==> config.mk <==
export PLATFORM = ihp-sg13g2
export DESIGN_NAME = dice_roll_controller
export DESIGN_NICKNAME = d
export VERILOG_FILES = /design/src/rtl/dice_pkg.sv /design/src/rtl/dice_bin2bcd.sv /design/src/rtl/dice_roll_controller.sv
export SDC_FILE = /design/constraint.sdc
export NUM_CORES = 1
export LEC_CHECK = 0
export ABC_CLOCK_PERIOD_IN_PS = 1450
export BUFFER_PORTS_ARGS = -buffer_cell sg13g2_buf_2
export CAP_MARGIN = 0
export CORE_ASPECT_RATIO = 1.2
export CORE_MARGIN = 18
export CORE_UTILIZATION = 50
export DETAILED_ROUTE_END_ITERATION = 8
export GPL_ROUTABILITY_DRIVEN = 0
export GPL_TIMING_DRIVEN = 0
export PLACE_DENSITY = 0.81
export SYNTH_ARGS = -nofsm -noshare
export SYNTH_HDL_FRONTEND = slang
export SYNTH_SLANG_ARGS = --single-unit
==> constraint.sdc <==
create_clock -name clk -period 1.45 [get_ports clk]
set_input_delay 0.0725 -clock clk [delete_from_list [all_inputs] [get_ports clk]]
set_output_delay 0.0725 -clock clk [all_outputs]
set_load 0.005 [all_outputs]
==> src/rtl/dice_pkg.sv <==
// dice_pkg: shared die tables, FSM state type and helpers for the dice roll controller.
package dice_pkg;

  localparam logic [3:0] BLANK = 4'hF;

  localparam logic [2:0] DIE_D4   = 3'd0;
  localparam logic [2:0] DIE_D6   = 3'd1;
  localparam logic [2:0] DIE_D8   = 3'd2;
  localparam logic [2:0] DIE_D10  = 3'd3;
  localparam logic [2:0] DIE_D12  = 3'd4;
  localparam logic [2:0] DIE_D20  = 3'd5;
  localparam logic [2:0] DIE_D100 = 3'd6;

  localparam logic [6:0] SIDES [7] = '{7'd4, 7'd6, 7'd8, 7'd10, 7'd12, 7'd20, 7'd100};
  localparam logic [6:0] MASK  [7] = '{7'd3, 7'd7, 7'd7, 7'd15, 7'd15, 7'd31, 7'd127};

  typedef enum logic [2:0] {
    ST_IDLE,
    ST_ROLL,
    ST_SETTLE,
    ST_DRAW,
    ST_CONV,
    ST_SHOW
  } state_t;

  // Lowest set bit wins; returns 0 for an all-zero vector.
  function automatic logic [2:0] lowest_set(input logic [6:0] v);
    logic [2:0] idx;
    idx = '0;
    for (int unsigned i = 7; i > 0; i--) begin
      if (v[i-1]) idx = 3'(i - 1);
    end
    return idx;
  endfunction

  // Animation face value (1..100) to {tens, units}; tens blank below 10, 100 shows "00".
  function automatic logic [7:0] face_digits(input logic [6:0] v);
    logic [3:0] t;
    logic [3:0] u;
    t = 4'(v / 7'd10);
    u = 4'(v - {3'b000, t} * 7'd10);
    if (v < 7'd10) return {BLANK, u};
    return {(t == 4'd10) ? 4'd0 : t, u};
  endfunction

endpackage

==> src/rtl/dice_bin2bcd.sv <==
// dice_bin2bcd: 7-bit binary to two BCD digits by repeated subtract-10.
//   clk, rst (sync, active-high), ena (freeze), start/bin in, done pulse, tens/units out.
//   tens reaches 10 for an input of 100.
module dice_bin2bcd (
  input  logic       clk,
  input  logic       rst,
  input  logic       ena,
  input  logic       start,
  input  logic [6:0] bin,
  output logic       done,
  output logic [3:0] tens,
  output logic [3:0] units
);

  logic       active;
  logic [6:0] rem;
  logic [3:0] tcnt;

  always_ff @(posedge clk) begin
    if (rst) begin
      active <= 1'b0;
      rem    <= '0;
      tcnt   <= '0;
      done   <= 1'b0;
      tens   <= '0;
      units  <= '0;
    end else if (ena) begin
      done <= 1'b0;
      if (start) begin
        rem    <= bin;
        tcnt   <= '0;
        active <= 1'b1;
      end else if (active) begin
        if (rem >= 7'd10) begin
          rem  <= rem - 7'd10;
          tcnt <= tcnt + 4'd1;
        end else begin
          tens   <= tcnt;
          units  <= rem[3:0];
          done   <= 1'b1;
          active <= 1'b0;
        end
      end
    end
  end

endmodule

==> src/rtl/dice_roll_controller.sv <==
// dice_roll_controller: arbitrates seven die buttons, animates, draws an unbiased
//   1..N value and presents it as BCD digit10/digit1 (4'hF = blank).
//   in : clk, rst (sync, active-high), ena, btn_raw[6:0], btn_active_high, rnd_in[7:0]
//   out: digit1, digit10, die_idx, busy, roll_done
//   ROLL_ANIM_EN: when defined, ROLL/SETTLE faces are shown on the digits.
module dice_roll_controller
  import dice_pkg::*;
#(
  parameter int unsigned ANIM_DIV     = 500000,
  parameter int unsigned SETTLE_STEPS = 6,
  parameter int unsigned SYNC_STAGES  = 2
) (
  input  logic       clk,
  input  logic       rst,
  input  logic       ena,
  input  logic [6:0] btn_raw,
  input  logic       btn_active_high,
  input  logic [7:0] rnd_in,
  output logic [3:0] digit1,
  output logic [3:0] digit10,
  output logic [2:0] die_idx,
  output logic       busy,
  output logic       roll_done
);

  localparam int unsigned CNT_W    = $clog2(ANIM_DIV + 1);
  localparam int unsigned SETTLE_W = $clog2(SETTLE_STEPS + 1);

  // Button input path: polarity normalise, synchronise, edge detect (runs even when ena=0)
  logic [6:0] sync_q [SYNC_STAGES];
  logic [6:0] pressed;
  logic [6:0] pressed_d;
  logic [6:0] rise;

  always_ff @(posedge clk) begin
    if (rst) begin
      for (int unsigned i = 0; i < SYNC_STAGES; i++) sync_q[i] <= '0;
      pressed_d <= '0;
    end else begin
      sync_q[0] <= btn_raw ^ {7{~btn_active_high}};
      for (int unsigned i = 1; i < SYNC_STAGES; i++) sync_q[i] <= sync_q[i-1];
      pressed_d <= pressed;
    end
  end

  assign pressed = sync_q[SYNC_STAGES-1];
  assign rise    = pressed & ~pressed_d;

  // FSM state and datapath registers
  state_t              state, state_n;
  logic [2:0]          die_n;
  logic [CNT_W-1:0]    step_cnt, step_n;
  logic [SETTLE_W-1:0] settle_cnt, settle_n;
  logic [6:0]          value, value_n;
  logic [3:0]          d1_n, d10_n;
  logic                done_n;
  logic                conv_start, start_n;

  logic                wrap;
  logic [7:0]          cand;
  logic                accept;

  logic                bcd_done;
  logic [3:0]          bcd_tens;
  logic [3:0]          bcd_units;

  dice_bin2bcd u_bin2bcd (
    .clk   (clk),
    .rst   (rst),
    .ena   (ena),
    .start (conv_start),
    .bin   (value),
    .done  (bcd_done),
    .tens  (bcd_tens),
    .units (bcd_units)
  );

  always_ff @(posedge clk) begin
    if (rst) begin
      state      <= ST_IDLE;
      die_idx    <= '0;
      step_cnt   <= '0;
      settle_cnt <= '0;
      value      <= '0;
      digit1     <= BLANK;
      digit10    <= BLANK;
      roll_done  <= 1'b0;
      conv_start <= 1'b0;
    end else begin
      state      <= state_n;
      die_idx    <= die_n;
      step_cnt   <= step_n;
      settle_cnt <= settle_n;
      value      <= value_n;
      digit1     <= d1_n;
      digit10    <= d10_n;
      roll_done  <= done_n;
      conv_start <= start_n;
    end
  end

  always_comb begin
    state_n  = state;
    die_n    = die_idx;
    step_n   = step_cnt;
    settle_n = settle_cnt;
    value_n  = value;
    d1_n     = digit1;
    d10_n    = digit10;
    done_n   = roll_done;
    start_n  = conv_start;

    wrap   = (step_cnt == CNT_W'(ANIM_DIV - 1));
    cand   = rnd_in & {1'b0, MASK[die_idx]};
    accept = (cand < {1'b0, SIDES[die_idx]});

    if (ena) begin
      done_n  = 1'b0;
      start_n = 1'b0;
      case (state)
        ST_IDLE, ST_SHOW: begin
          if (|rise) begin
            state_n  = ST_ROLL;
            die_n    = lowest_set(rise);
            step_n   = '0;
            settle_n = '0;
            d1_n     = BLANK;
            d10_n    = BLANK;
          end
        end
        ST_ROLL: begin
          if (!pressed[die_idx]) begin
            state_n  = ST_SETTLE;
            step_n   = '0;
            settle_n = '0;
          end else if (wrap) begin
            step_n = '0;
`ifdef ROLL_ANIM_EN
            if (accept) {d10_n, d1_n} = face_digits(cand[6:0] + 7'd1);
`endif
          end else begin
            step_n = step_cnt + CNT_W'(1);
          end
        end
        ST_SETTLE: begin
          if (wrap) begin
            step_n = '0;
`ifdef ROLL_ANIM_EN
            if (accept) {d10_n, d1_n} = face_digits(cand[6:0] + 7'd1);
`endif
            if (settle_cnt == SETTLE_W'(SETTLE_STEPS - 1)) state_n = ST_DRAW;
            else settle_n = settle_cnt + SETTLE_W'(1);
          end else begin
            step_n = step_cnt + CNT_W'(1);
          end
        end
        ST_DRAW: begin
          if (accept) begin
            value_n = cand[6:0] + 7'd1;
            start_n = 1'b1;
            state_n = ST_CONV;
          end
        end
        ST_CONV: begin
          if (bcd_done) begin
            state_n = ST_SHOW;
            d1_n    = bcd_units;
            // tens of 10 only occurs for a d100 roll of 100, displayed as "00"
            d10_n   = (bcd_tens == 4'd0)  ? BLANK :
                      (bcd_tens == 4'd10) ? 4'd0  : bcd_tens;
            done_n  = 1'b1;
          end
        end
        default: state_n = ST_IDLE;
      endcase
    end
  end

  assign busy = (state != ST_IDLE) && (state != ST_SHOW);

endmodule
# Word level (Yosys, flattened, before mapping)
# Memory sizes are Yosys's and may differ from the RTL's.
# Cells that the tools add are included.
[word_totals]
register_bits = 73
mem_bits_rw = 14
romBits = 112
out_inout_bits = 13
elab_cells = 129
n_memories = 3
[mem_list]
columns = ["memory", "depth", "word_bits", "read_ports", "rd_ports_with_merged_regs", "wr", "line_no", "text"]
rows = [
  ["(name not given)", 8, 7, 1, 0, 0, "dice_roll_controller.sv:115", "accept = (cand < {1'b0, SIDES[die_idx]});"],
  ["(name not given)", 8, 7, 1, 0, 0, "dice_roll_controller.sv:114", "cand = rnd_in & {1'b0, MASK[die_idx]};"],
  ["sync_q", 2, 7, 2, 0, 2, "dice_roll_controller.sv:30", "logic [6:0] sync_q [SYNC_STAGES];"],
]
[classes]
add_sub_neg = 5
n_lt_le_gt_ge = 4
n_eq_ne = 16
mux = 57
bitwise = 10
reduce_logical = 18
[op_table]
columns = ["op", "count"]
rows = [
  ["$mux 7", 9],
  ["$mux 19", 3],
  ["$pmux 19 s3", 1],
  ["$mux 3", 17],
  ["$mux 4", 8],
  ["$add 19x1->19 const B", 1],
  ["$eq 19x19->1 const B", 1],
  ["$pmux 4 s2", 2],
  ["$pmux 3 s5", 1],
  ["$mux 1", 14],
  ["$ne 2x2->1 const B", 6],
  ["$reduce_and 3->1", 4],
  ["$eq 3x3->1 const B", 3],
  ["$pmux 3 s3", 1],
  ["$and 8x7->8", 1],
  ["$lt 8x7->1", 1],
  ["$reduce_and 4->1", 2],
  ["$add 7x1->7 const B", 1],
  ["$and 7x7->7", 1],
  ["$ge 7x4->1 const B", 1],
  ["$not 7->7", 1],
  ["$reduce_and 7->1", 1],
  ["$reduce_or 7->1", 1],
  ["$sub 7x4->7 const B", 1],
  ["21 further kinds", 28],
]

# Logic depth before layout (Yosys ltp)
# Gate-level depths: netlist of the first run.
[depth]
word_depth = 9
depth_mapped = 10
depth_no_buf = 6

# By module
# Synthesis of the first run repeated with hierarchy kept, for this count alone.
[hier_totals]
hier_cells = 557
area_unflattened_um2 = 8819.6
[modules_own_cells]
columns = ["mod", "n_inst", "cells_each", "area_per_inst_um2", "seq_area_each_um2"]
rows = [
  ["dice_roll_controller", 1, 430, 6813.0, 3233.3],
  ["dice_bin2bcd", 1, 127, 2006.6, 1028.8],
]

# Worst setup path after synthesis of the first run
# OpenSTA, ideal clock, no wires.
[synth_path]
path_kind = "flip-flop to flip-flop"
from = "reg die_idx[0]"
to = "reg step_cnt[18]"
setup_ns = 0.128
arrival_ns = 1.154
setup_slack_ns = 0.168
path_stages_with_launch = 10
path_buffers = 3
period_less_slack_ns = 1.282
cell_sequence = "dfrbpq_1 buf_16 mux4_1 or2_1 nand4_1 buf_4 a221oi_1 buf_2 nand2_2 o21ai_1"
[synth_between]
elab_chain_cells = 4
[synth_rtl]
columns = ["item", "line_no", "text"]
rows = [
  ["start, declared", "dice_roll_controller.sv:21", "output logic [2:0] die_idx,"],
  ["start signal, assigned", "dice_roll_controller.sv:91", "die_idx <= die_n;"],
  ["$bmux 1 s3", "dice_roll_controller.sv:132", "if (!pressed[die_idx]) begin"],
  ["$mux 1 (implied by the code)", "dice_roll_controller.sv:132", ""],
  ["$mux 19", "dice_roll_controller.sv:132", ""],
  ["$pmux 19 s3", "dice_roll_controller.sv:120", "case (state)"],
  ["end signal, assigned", "dice_roll_controller.sv:92", "step_cnt <= step_n;"],
  ["end, declared", "dice_roll_controller.sv:52", "logic [CNT_W-1:0] step_cnt, step_n;"],
]
# Every way passes these cells. The select of a mux whose other input is x is not followed.
# A chain may end at the register's enable or synchronous reset.

# Worst setup path in the final report of the first run
[layout_path]
from = "reg state[1]"
to = "reg step_cnt[10]"
[layout_between]
elab_chain_cells = 4
[layout_rtl]
columns = ["item", "line_no", "text"]
rows = [
  ["start, declared", "dice_roll_controller.sv:50", "state_t state, state_n;"],
  ["start signal, assigned", "dice_roll_controller.sv:90", "state <= state_n;"],
  ["$eq 3x3->1 / $logic_not 3->1 (equally long branches)", "dice_roll_controller.sv:120", ""],
  ["$reduce_or 2->1", "dice_roll_controller.sv:120", ""],
  ["$ne 2x2->1 (no line) / $reduce_bool 3->1 (equally long branches)", "n/a", ""],
  ["$reduce_and 3->1 (no line)", "n/a", ""],
]
# Parallel ways exist; a longest one is shown, timed or not.

==> impl_metrics.toml, run 1 <==
[outcome]
status = "finished, violations left"
violations = "max-fanout violations"

[cts]
cts_tree = "done"
cts.sinks = 87
clock_path_buffers = 2
cts-root-buf = "buf_8"
htreeDepth = 4
clk_latency_ns = 0.30
cts_buffers = 17
clk_pin_slew_ns = 0.03

[drt]
num_vias = 4291
vias_per_cell = 5.78
firstDrtPassIters = 5
drc = 0
antenna_left = 0
drt-initial-drc-count = 374
drt-wirelength-per-cell_um = 22.4
routed_wl_mm = 16.6

[worst_setup_path]
cp_top_family = "buffers and inverters"
cp-end-kind = "register"
crit_path_start_kind = "register"
cp.arrival_ns = 1.63
slowest_delay_ns = 0.19
worst_path_max_delay_cell = "o21ai_1"
path_class = "reg2reg"
path_max_fanout = 8
crit_chain = "buf_4, buf_8, nand2_1, and2_2, and2_2, buf_8, nand2_2, o21ai_1, buf_2, buf_1, nor2_2"
critPathBufInv = 5
cp_data_required_time_ns = 1.64

[yosys]
yosysTopAreaCell = "dfrbpq_1"
yosysWarnings = 1
synth_ff_type = "dfrbpq_1"
synth_compound_area_share_pct = 10.9
ys_top_cells_by_area = "dfrbpq_1, a21oi_1, nor2_1"
ys_ff_latch = 87
ys_types = 36
synth_comb_area_leader = "simple AND/OR/NAND/NOR gates"
syn_area_um2 = 8640
synth.most_common_cell = "dfrbpq_1"
avgSynthCellArea_um2 = 16.5
synth_xor_xnor_area_share_pct = 4.71
synth.area.mux_share_pct = 2.12
yosys.area_share.simple_pct = 25.9
syn_inst = 525
yosys.area.top_type_share_pct = 49.3
synth_common_cells = "dfrbpq_1, nor2_1, a21oi_1"
seq_area_frac_synth_pct = 49.3

[sta]
max_freq_ghz = 0.691
finalHoldViolCount = 0
finalClockSkew_ns = 0.0133
period_needed_ns = 1.45
slew_viol_final = 0
finalCritPeriodShare_pct = 99.8
slew_headroom_pct = 90.5
drv_fanout = 1
rsz0062_at_grt = "yes"
whs_ns = 0.0330
tightest_slew_ns = 0.239
finalSetupTns_ns = 0
finalSetupViolations = 0

[layout]
antenna_cells = 0
final_util_pct = 67.5
num-nets-final = 754
stdcell_count = 742
drive_gt1_share_pct = 16.7
areaGrowthSynthToFinish_pct = 30.7

[floorplanning]
taps = 0
die_x_um = 156
io_pins = 32
core_area_um2 = 16700
rows = 37
floorplan.initialDensity_pct = 51.7
die_area_um2 = 28100
die_y_um = 180

[placed_design]
placed_cells = 660
dp_hpwl_mm = 11.5
port_buffers = 28

[flow_run]
maxCapViolations = 0

[power]
p_per_area_nw_per_um2 = 570
power_leakage_nw = 424
vdd_drop_max_v = 0.00869

[global_route]
grt_pass1_vias = 3930
grt_first_pass_wirelength_mm = 25.0
overflow = 0
grt_max_degree = 17
antenna_found_initial = 0
grt_util_all_layers_pct = 7.93

[worst_hold_path]
hold_path.class = "in2reg"
==> stage by stage <==
stage | area (µm²) | setup WS [ns] | total power, mW
3_5_place_dp | 9670 | -0.331 | 3.84
6_report | 11300 | 0.00222 | 6.43
3_3_place_gp | 9520 | 0.0481 | 3.80
2_1_floorplan | 9260 | 0.168 | 3.69
5_1_grt | 11300 | -0.0616 | 6.63
4_1_cts | 10800 | 0.0000177 | 6.34
==> worst register-to-register path: stages (launching register included) <==
cell and delay, ns:
dfrbpq_1 0.17, buf_4 0.08, buf_8 0.08, nand2_1 0.06, and2_2 0.11, and2_2 0.14
buf_8 0.10, nand2_2 0.08, o21ai_1 0.19, buf_2 0.15, buf_1 0.12, nor2_2 0.05
==> cells by family (layout without fill, tap and decap cells) <==
family / after synthesis / after routing
XOR/XNOR: 28 / 28
AO/OA/AOI/OAI: 96 / 96
flip-flops: 87 / 87
AND/OR/NAND/NOR: 245 / 245
other: 1 / 87
multiplexers: 9 / 9
buffers and inverters: 59 / 190
==> cell type report <==
| cell class | count | area [µm²] |
|---|---|---|
| plain buffers | 35 | 425 |
| clock buffers | 17 | 749 |
| flip-flops and latches | 87 | 4280 |
| multi-input cells | 378 | 3910 |
| inverters | 21 | 116 |
| fillers | 751 | 5430 |
| clock inverters | 9 | 49.0 |
| repair buffers | 108 | 1130 |
| tie cells | 87 | 631 |
==> registers in the layout, summed over array words and instances (netlist names), 3 cells and up <==
signal	flops
value	7
pressed_d	7
settle_cnt	3
step_cnt	19
state	3
u_bin2bcd.tens	4
digit10	4
digit1	4
sync_q	14
u_bin2bcd.tcnt	4
u_bin2bcd.units	4
die_idx	3
u_bin2bcd.rem	7
==> report_power, final <==
part	internal, mW	total [mW]	switching (mW)
combinational	0.353	0.693	0.340
clock	1.67	2.42	0.748
sequential	3.30	3.32	0.0223
==> cell usage in the layout (no fill, tap or decap), drive strengths merged, types with 20 or more instances in the layout <==
cell type  Yosys  routed
tiehi          1      87
dfrbpq        87      87
nand3         23      23
xor2          22      22
o21ai         32      32
a21oi         45      45
nor2b         34      34
nor2          47      47
nand2b        20      20
nand2         34      34
nor3          22      22
inv           21      30
buf           38     153
==> metal layers <==
layer / global-route usage [%] / vias up / wire length [µm]
Metal1: - / 2199 / -
Metal4: 0 / 0 / 1040
Metal5: 0 / - / 0
Metal2: 22.7 / 1903 / 9430
Metal3: 10.5 / 189 / 6170
==> what timing repair did <==
| action | in CTS | in global routing |
|---|---|---|
| setup buffers | 18 | 36 |
| hold buffers | 7 | 0 |
| pin swaps | 7 | 33 |
| endpoints found under the setup margin | 42 | 45 |
| endpoints found under the hold margin | 7 | 0 |
| resized for setup | 31 | 46 |
==> path summary, 6_finish.rpt <==
kind | from | to | slack [ns] | cells after the start
worst max register to register | state[1] | step_cnt[10] | 0.002 | 11
worst min register to register | sync_q[0][3] | sync_q[0][10] | 0.25 | 1
worst min-delay path | rnd_in[0] | value[0] | 0.03 | 4
worst max-delay path | state[1] | step_cnt[10] | 0.002 | 11
(Power assumes the default switching activity.)
==> run 2, diff against run 1 <==
--- a/config.mk
+++ b/config.mk
@@ -15,6 +15,7 @@
 export GPL_ROUTABILITY_DRIVEN = 0
 export GPL_TIMING_DRIVEN = 0
 export PLACE_DENSITY = 0.81
+export RECOVER_POWER = 25
 export SYNTH_ARGS = -nofsm -noshare
 export SYNTH_HDL_FRONTEND = slang
 export SYNTH_SLANG_ARGS = --single-unit
==> run 2 against run 1 <==
The run still ends with max-fanout violations unresolved. Die area unchanged. Critical path type unchanged. Non-clock buffer count unchanged. Worst hold slack improved by 0.0014 ns.
==> impl_metrics.toml, run 2 (synthesis results as in run 1) <==
[worst_setup_path]
cp_data_required_time_ns = 1.64
worst_path_max_delay_cell = "o21ai_1"
cp.arrival_ns = 1.63
cp.depth = 11
cp_top_family = "buffers and inverters"
slowest_delay_ns = 0.19
r2r_cells = 11
path_max_fanout = 8
cp-end-kind = "register"
crit_chain = "buf_4, buf_8, nand2_1, and2_2, and2_2, buf_8, nand2_2, o21ai_1, buf_2, buf_1, nor2_2"
crit_path_start_kind = "register"
path_class = "reg2reg"
critPathBufInv = 5

[sta]
finalHoldViolCount = 0
drv_fanout = 1
fin_ws_ns = 0.00661
slew_headroom_pct = 90.4
period_needed_ns = 1.44
finalCritPeriodShare_pct = 99.5
tightest_slew_ns = 0.240
max_freq_ghz = 0.693
finalClockSkew_ns = 0.0138
rsz0062_at_grt = "yes"
finalSetupTns_ns = 0
slew_viol_final = 0
finalSetupViolations = 0

[floorplanning]
die_x_um = 156
die_y_um = 180
io_pins = 32
taps = 0
floorplan.initialDensity_pct = 51.7
rows = 37
die_area_um2 = 28100
core_area_um2 = 16700

[cts]
clk_latency_ns = 0.30
cts.sinks = 87
cts_tree = "done"
cts_buffers = 17
htreeDepth = 4
cts-root-buf = "buf_8"
clock_path_buffers = 2
clk_pin_slew_ns = 0.03

[drt]
antenna_left = 0
drt-initial-drc-count = 385
num_vias = 4253
drt-wirelength-per-cell_um = 22.5
routed_wl_mm = 16.7
vias_per_cell = 5.73
firstDrtPassIters = 5
drc = 0

[power]
combPwrFrac_pct = 10.7
p_per_area_nw_per_um2 = 570
intPower_mw = 5.32
power.switching_mw = 1.11
swShare_pct = 17.3
vdd_drop_max_v = 0.00868
pwr-share-seq_pct = 51.7
clkPwrFrac_pct = 37.6
power_leakage_nw = 424

[global_route]
top_usage_layer = "Metal2"
use_metal3_pct = 10.5
grt_util_all_layers_pct = 7.93
grt_first_pass_wirelength_mm = 25.0
use_metal2_pct = 22.7
grt_pass1_vias = 3930
antenna_found_initial = 0
grt_use_metal4_pct = 0
overflow = 0
grt_max_degree = 17

[layout]
regMostFlops = "step_cnt"
antenna_cells = 0
areaGrowthSynthToFinish_pct = 30.5
layout_commonest_cell = "tiehi"
num-nets-final = 754
largest_reg_flops = 19
largestRegisters = "step_cnt (19), sync_q (14)"
mostFrequentLayoutCells = "tiehi, buf_1, dfrbpq_1"
drive_gt1_share_pct = 15.5
final_util_pct = 67.4
nFillCells = 757

[placed_design]
dp_hpwl_mm = 11.5
port_buffers = 28
dp_slack_ns = -0.331

[flow_run]
maxCapViolations = 0

[outcome]
violations = "max-fanout violations"
status = "finished, violations left"

[worst_hold_path]
hold_depth = 4
hold_path.class = "in2reg"
==> run 2: cell count changes in the layout (fill, tap and decap cells not counted) <==
cell | previous run | this run
buf_2 | 36 | 27
buf_1 | 75 | 84
==> run 2: stage by stage <==
| stage | hold WS [ns] | instances | area, µm² | power, mW |
|---|---|---|---|---|
| 2_1_floorplan | 0.196 | 611 | 9260 | 3.69 |
| 3_3_place_gp | 0.248 | 639 | 9520 | 3.80 |
| 3_5_place_dp | 0.249 | 660 | 9670 | 3.84 |
| 4_1_cts | 0.0276 | 711 | 10800 | 6.34 |
| 5_1_grt | 0.0215 | 742 | 11300 | 6.63 |
| 6_report | 0.0343 | 742 | 11300 | 6.43 |
==> run 2: routing by layer <==
layer	up-vias	wire length, µm
Metal5	-	35
Metal4	2	1000
Metal2	1886	9510
Metal3	172	6140
Metal1	2193	-
==> run 2: tightest hold or removal path: cells and delay by family <==
family,cells,cell delay [ns]
compound gates,2,0.11
buf+inv,2,0.11
==> run 2: final timing paths <==
check        slack (ns)         start             to
min                0.03     rnd_in[0]       value[0]
min reg2reg        0.25  sync_q[0][3]  sync_q[0][10]
max               0.007      state[1]   step_cnt[10]
max reg2reg       0.007      state[1]   step_cnt[10]
==> run 2: power groups by stage <==
| stage | sequential (mW) | clock, mW | combinational (mW) |
|---|---|---|---|
| 2_1_floorplan | 3.34 | 0 | 0.352 |
| 3_3_place_gp | 3.34 | 0 | 0.463 |
| 3_5_place_dp | 3.34 | 0 | 0.496 |
| 4_1_cts | 3.32 | 2.46 | 0.561 |
| 5_1_grt | 3.32 | 2.56 | 0.744 |
| 6_report | 3.32 | 2.42 | 0.690 |
==> run 2: cell type report <==
type	instances	area (µm²)	share of cell area [%]
flip-flops and latches	87	4280	37.9
multi-input cells	378	3910	34.7
repair buffers	108	1110	9.88
clock buffers	17	749	6.65
tie cells	87	631	5.60
plain buffers	35	425	3.77
inverters	21	116	1.03
clock inverters	9	49.0	0.435
==> run 2: repair_timing <==
action                                  in CTS  in global routing
hold endpoints to repair                     7                  0
cloned                                       0                  0
gates resized for setup                     31                 46
setup buffers                               18                 36
pin swaps                                    7                 33
endpoints found under the setup margin      42                 45
hold buffers                                 7                  0
==> run 3, diff against run 2 <==
--- a/config.mk
+++ b/config.mk
@@ -5,6 +5,7 @@
 export SDC_FILE = /design/constraint.sdc
 export NUM_CORES = 1
 export LEC_CHECK = 0
+export ABC_AREA = 1
 export ABC_CLOCK_PERIOD_IN_PS = 1450
 export BUFFER_PORTS_ARGS = -buffer_cell sg13g2_buf_2
 export CAP_MARGIN = 0
==> run 3 against run 2 <==
Via count is 4.9% lower. First-iteration DRC count fell by 40%. Core utilization shrank 3.7 points. Global-route usage down 0.50 points. Critical path type unchanged. Cell count down 0.13%. Clock power decreased by 40%. The run still ends with max-fanout violations unresolved. Clock skew decreased by 0.0078 ns. Flip-flop and latch count unchanged. Register-to-register slack gained 0.06 ns. Fmax rose by 4.6%.
==> impl_metrics.toml, run 3 <==
[floorplanning]
rows = 36
core_area_um2 = 15900
floorplan.initialDensity_pct = 52.0
die_y_um = 177
taps = 0
die_area_um2 = 27100
die_x_um = 153
io_pins = 32

[worst_setup_path]
cp.arrival_ns = 1.60
r2r_cells = 12
r2r-start = "state[2]"
r2r_slack_ns = 0.07
endpoint = "step_cnt[11]"
rr_endpoint = "step_cnt[11]"
worstSetupStartpoint = "state[2]"
path_max_fanout = 4
cp-end-kind = "register"
cp_data_required_time_ns = 1.67
crit_path_start_kind = "register"
path_class = "reg2reg"

[flow_run]
maxCapViolations = 0

[yosys]
seq_area_frac_synth_pct = 51.7
ys_types = 32
yosysTopAreaCell = "dfrbpq_1"
ys_top_cells_by_area = "dfrbpq_1, nand2_1, nor2_1"
yosysWarnings = 1
yosys.area.top_type_share_pct = 51.7
syn_area_um2 = 8250
synth_ff_type = "dfrbpq_1"
syn_inst = 556
synth.most_common_cell = "dfrbpq_1"
synth_common_cells = "dfrbpq_1, nand2_1, nor2_1"
ys_ff_latch = 87
avgSynthCellArea_um2 = 14.8

[placed_design]
port_buffers = 27
dp_hpwl_mm = 11.0
placed_cells = 681
dp_slack_ns = -0.260

[layout]
regMostFlops = "step_cnt"
mostFrequentLayoutCells = "tiehi, dfrbpq_1, nand2_1"
layout_commonest_cell = "tiehi"
num-nets-final = 753
largest_reg_flops = 19
largestRegisters = "step_cnt (19), sync_q (14)"
drive_gt1_share_pct = 15.1
nFillCells = 801
stdcell_count = 741
antenna_cells = 0
areaGrowthSynthToFinish_pct = 22.6

[outcome]
violations = "max-fanout violations"
status = "finished, violations left"

[power]
swShare_pct = 23.6
pwr-share-seq_pct = 55.9
power_leakage_nw = 416
vdd_drop_max_v = 0.0140
combPwrFrac_pct = 21.6
p_per_area_nw_per_um2 = 643
intPower_mw = 4.96
power.switching_mw = 1.54
finalPower_mw = 6.50
clkPwrFrac_pct = 22.4

[sta]
finalSetupTns_ns = 0
finalCritPeriodShare_pct = 95.2
drv_fanout = 1
tightest_slew_ns = 0.269
max_freq_ghz = 0.725
slew_viol_final = 0
slew_headroom_pct = 89.3
rsz0062_at_grt = "yes"
finalSetupViolations = 0
finalClockSkew_ns = 0.00605
fin_ws_ns = 0.0703
period_needed_ns = 1.38
finalHoldViolCount = 0

[drt]
wl_metal4_um = 835
firstDrtPassIters = 5
metal2_length_mm = 8.15
routed_wl_mm = 14.8
antenna_left = 0
drc = 0
drt-wirelength-per-cell_um = 20.0
vias_per_cell = 5.46
wl_metal3_mm = 5.85
drt-initial-drc-count = 231
num_vias = 4044

[global_route]
antenna_found_initial = 0
grt_pass1_vias = 3862
grt_util_all_layers_pct = 7.43
grt_max_degree = 17
overflow = 0
grt_first_pass_wirelength_mm = 23.0

[cts]
cts_tree = "done"
clk_pin_slew_ns = 0.03
clock_path_buffers = 2
htreeDepth = 4
cts.sinks = 87
cts-root-buf = "buf_4"
clk_latency_ns = 0.34
cts_buffers = 17

[worst_hold_path]
hold_path.class = "in2reg"
[run 3: changes by cell type after synthesis, moves of 8 or more]
cell / previous run / this run
nand2_1: 31 / 82
inv_1: 21 / 63
nor2_1: 47 / 68
and2_1: 18 / 2
nor2b_1: 34 / 21
xor2_1: 22 / 10
nand2b_1: 20 / 11
a21o_1: 8 / 0
mux2_1: 8 / 0
nand2_2: 3 / 11
o21ai_1: 32 / 40
[run 3: final cells by class]
cell class              count  area (µm²)  area share, %
flip-flops and latches     87        4270           42.2
clock inverters             9        49.0          0.484
multi-input cells         377        3430           34.0
plain buffers              17         183           1.81
tie cells                  87         631           6.24
clock buffers              17         392           3.88
inverters                  72         430           4.25
repair buffers             75         722           7.14
[run 3: how the worst min path moves through the flow]
stage	cells after the start	from	slack, ns	endpoint
detailed placement	1	sync_q[0][5]	0.25	sync_q[0][12]
floorplan	3	rnd_in[0]	0.20	value[0]
finish	5	rnd_in[1]	0.05	value[1]
CTS	5	rnd_in[1]	0.03	value[1]
global route	5	rnd_in[1]	0.03	value[1]
global placement	1	sync_q[0][0]	0.25	sync_q[0][7]
[run 3: power by group through the flow]
| stage | clock, mW | combinational [mW] | sequential [mW] |
|---|---|---|---|
| after floorplan | 0 | 0.854 | 3.65 |
| after global placement | 0 | 1.15 | 3.66 |
| after detailed placement | 0 | 1.21 | 3.67 |
| after CTS | 1.49 | 1.26 | 3.64 |
| after global routing | 1.59 | 1.55 | 3.65 |
| final | 1.46 | 1.41 | 3.64 |
[run 3: logic make-up (layout without fill, tap and decap cells)]
kind of cell              Yosys count  in the layout  synth area share (%)
other                               1             87                0.0880
xor gates and xnor gates           13             13                  2.29
and+or+nand+nor                   264            264                  26.9
DFF                                87             87                  51.7
buffers and inverters              91            190                  7.70
AOI/OAI and AO/OA                 100            100                  11.3
[run 3: worst max-delay path, stage by stage (launching register included)]
cell and delay (ns):
dfrbpq_2 0.21, inv_1 0.07, nor2_2 0.12, nor2_2 0.07, nand3_1 0.08, nand2_2 0.07
nor2b_2 0.11, buf_8 0.11, nand2b_2 0.06, nor3_2 0.12, buf_2 0.12, and2_1 0.09
nor3_2 0.04
[run 3: through the flow]
stage          utilization (%)  hold slack [ns]  instance area (µm²)
2_1_floorplan                -            0.196                 8870
3_3_place_gp              57.4            0.250                 9120
3_5_place_dp              58.0            0.248                 9200
4_1_cts                   62.3           0.0267                 9890
5_1_grt                   63.7           0.0304                10100
6_report                  63.7           0.0472                10100
[run 3: per-layer routing]
metal / global-route usage, % / up-vias / share of wire [%]
Metal1: - / 2139 / -
Metal2: 20.0 / 1754 / 55
Metal3: 10.8 / 151 / 39
Metal4: 0.120 / 0 / 5.6
Metal5: 0 / - / 0
[run 3: timing repair]
item	4_1_cts	5_1_grt
pin swaps	2	12
endpoints found under the setup margin	31	44
resized for setup	13	29
hold endpoints to repair	9	0
hold buffers	9	0
setup buffers	7	20
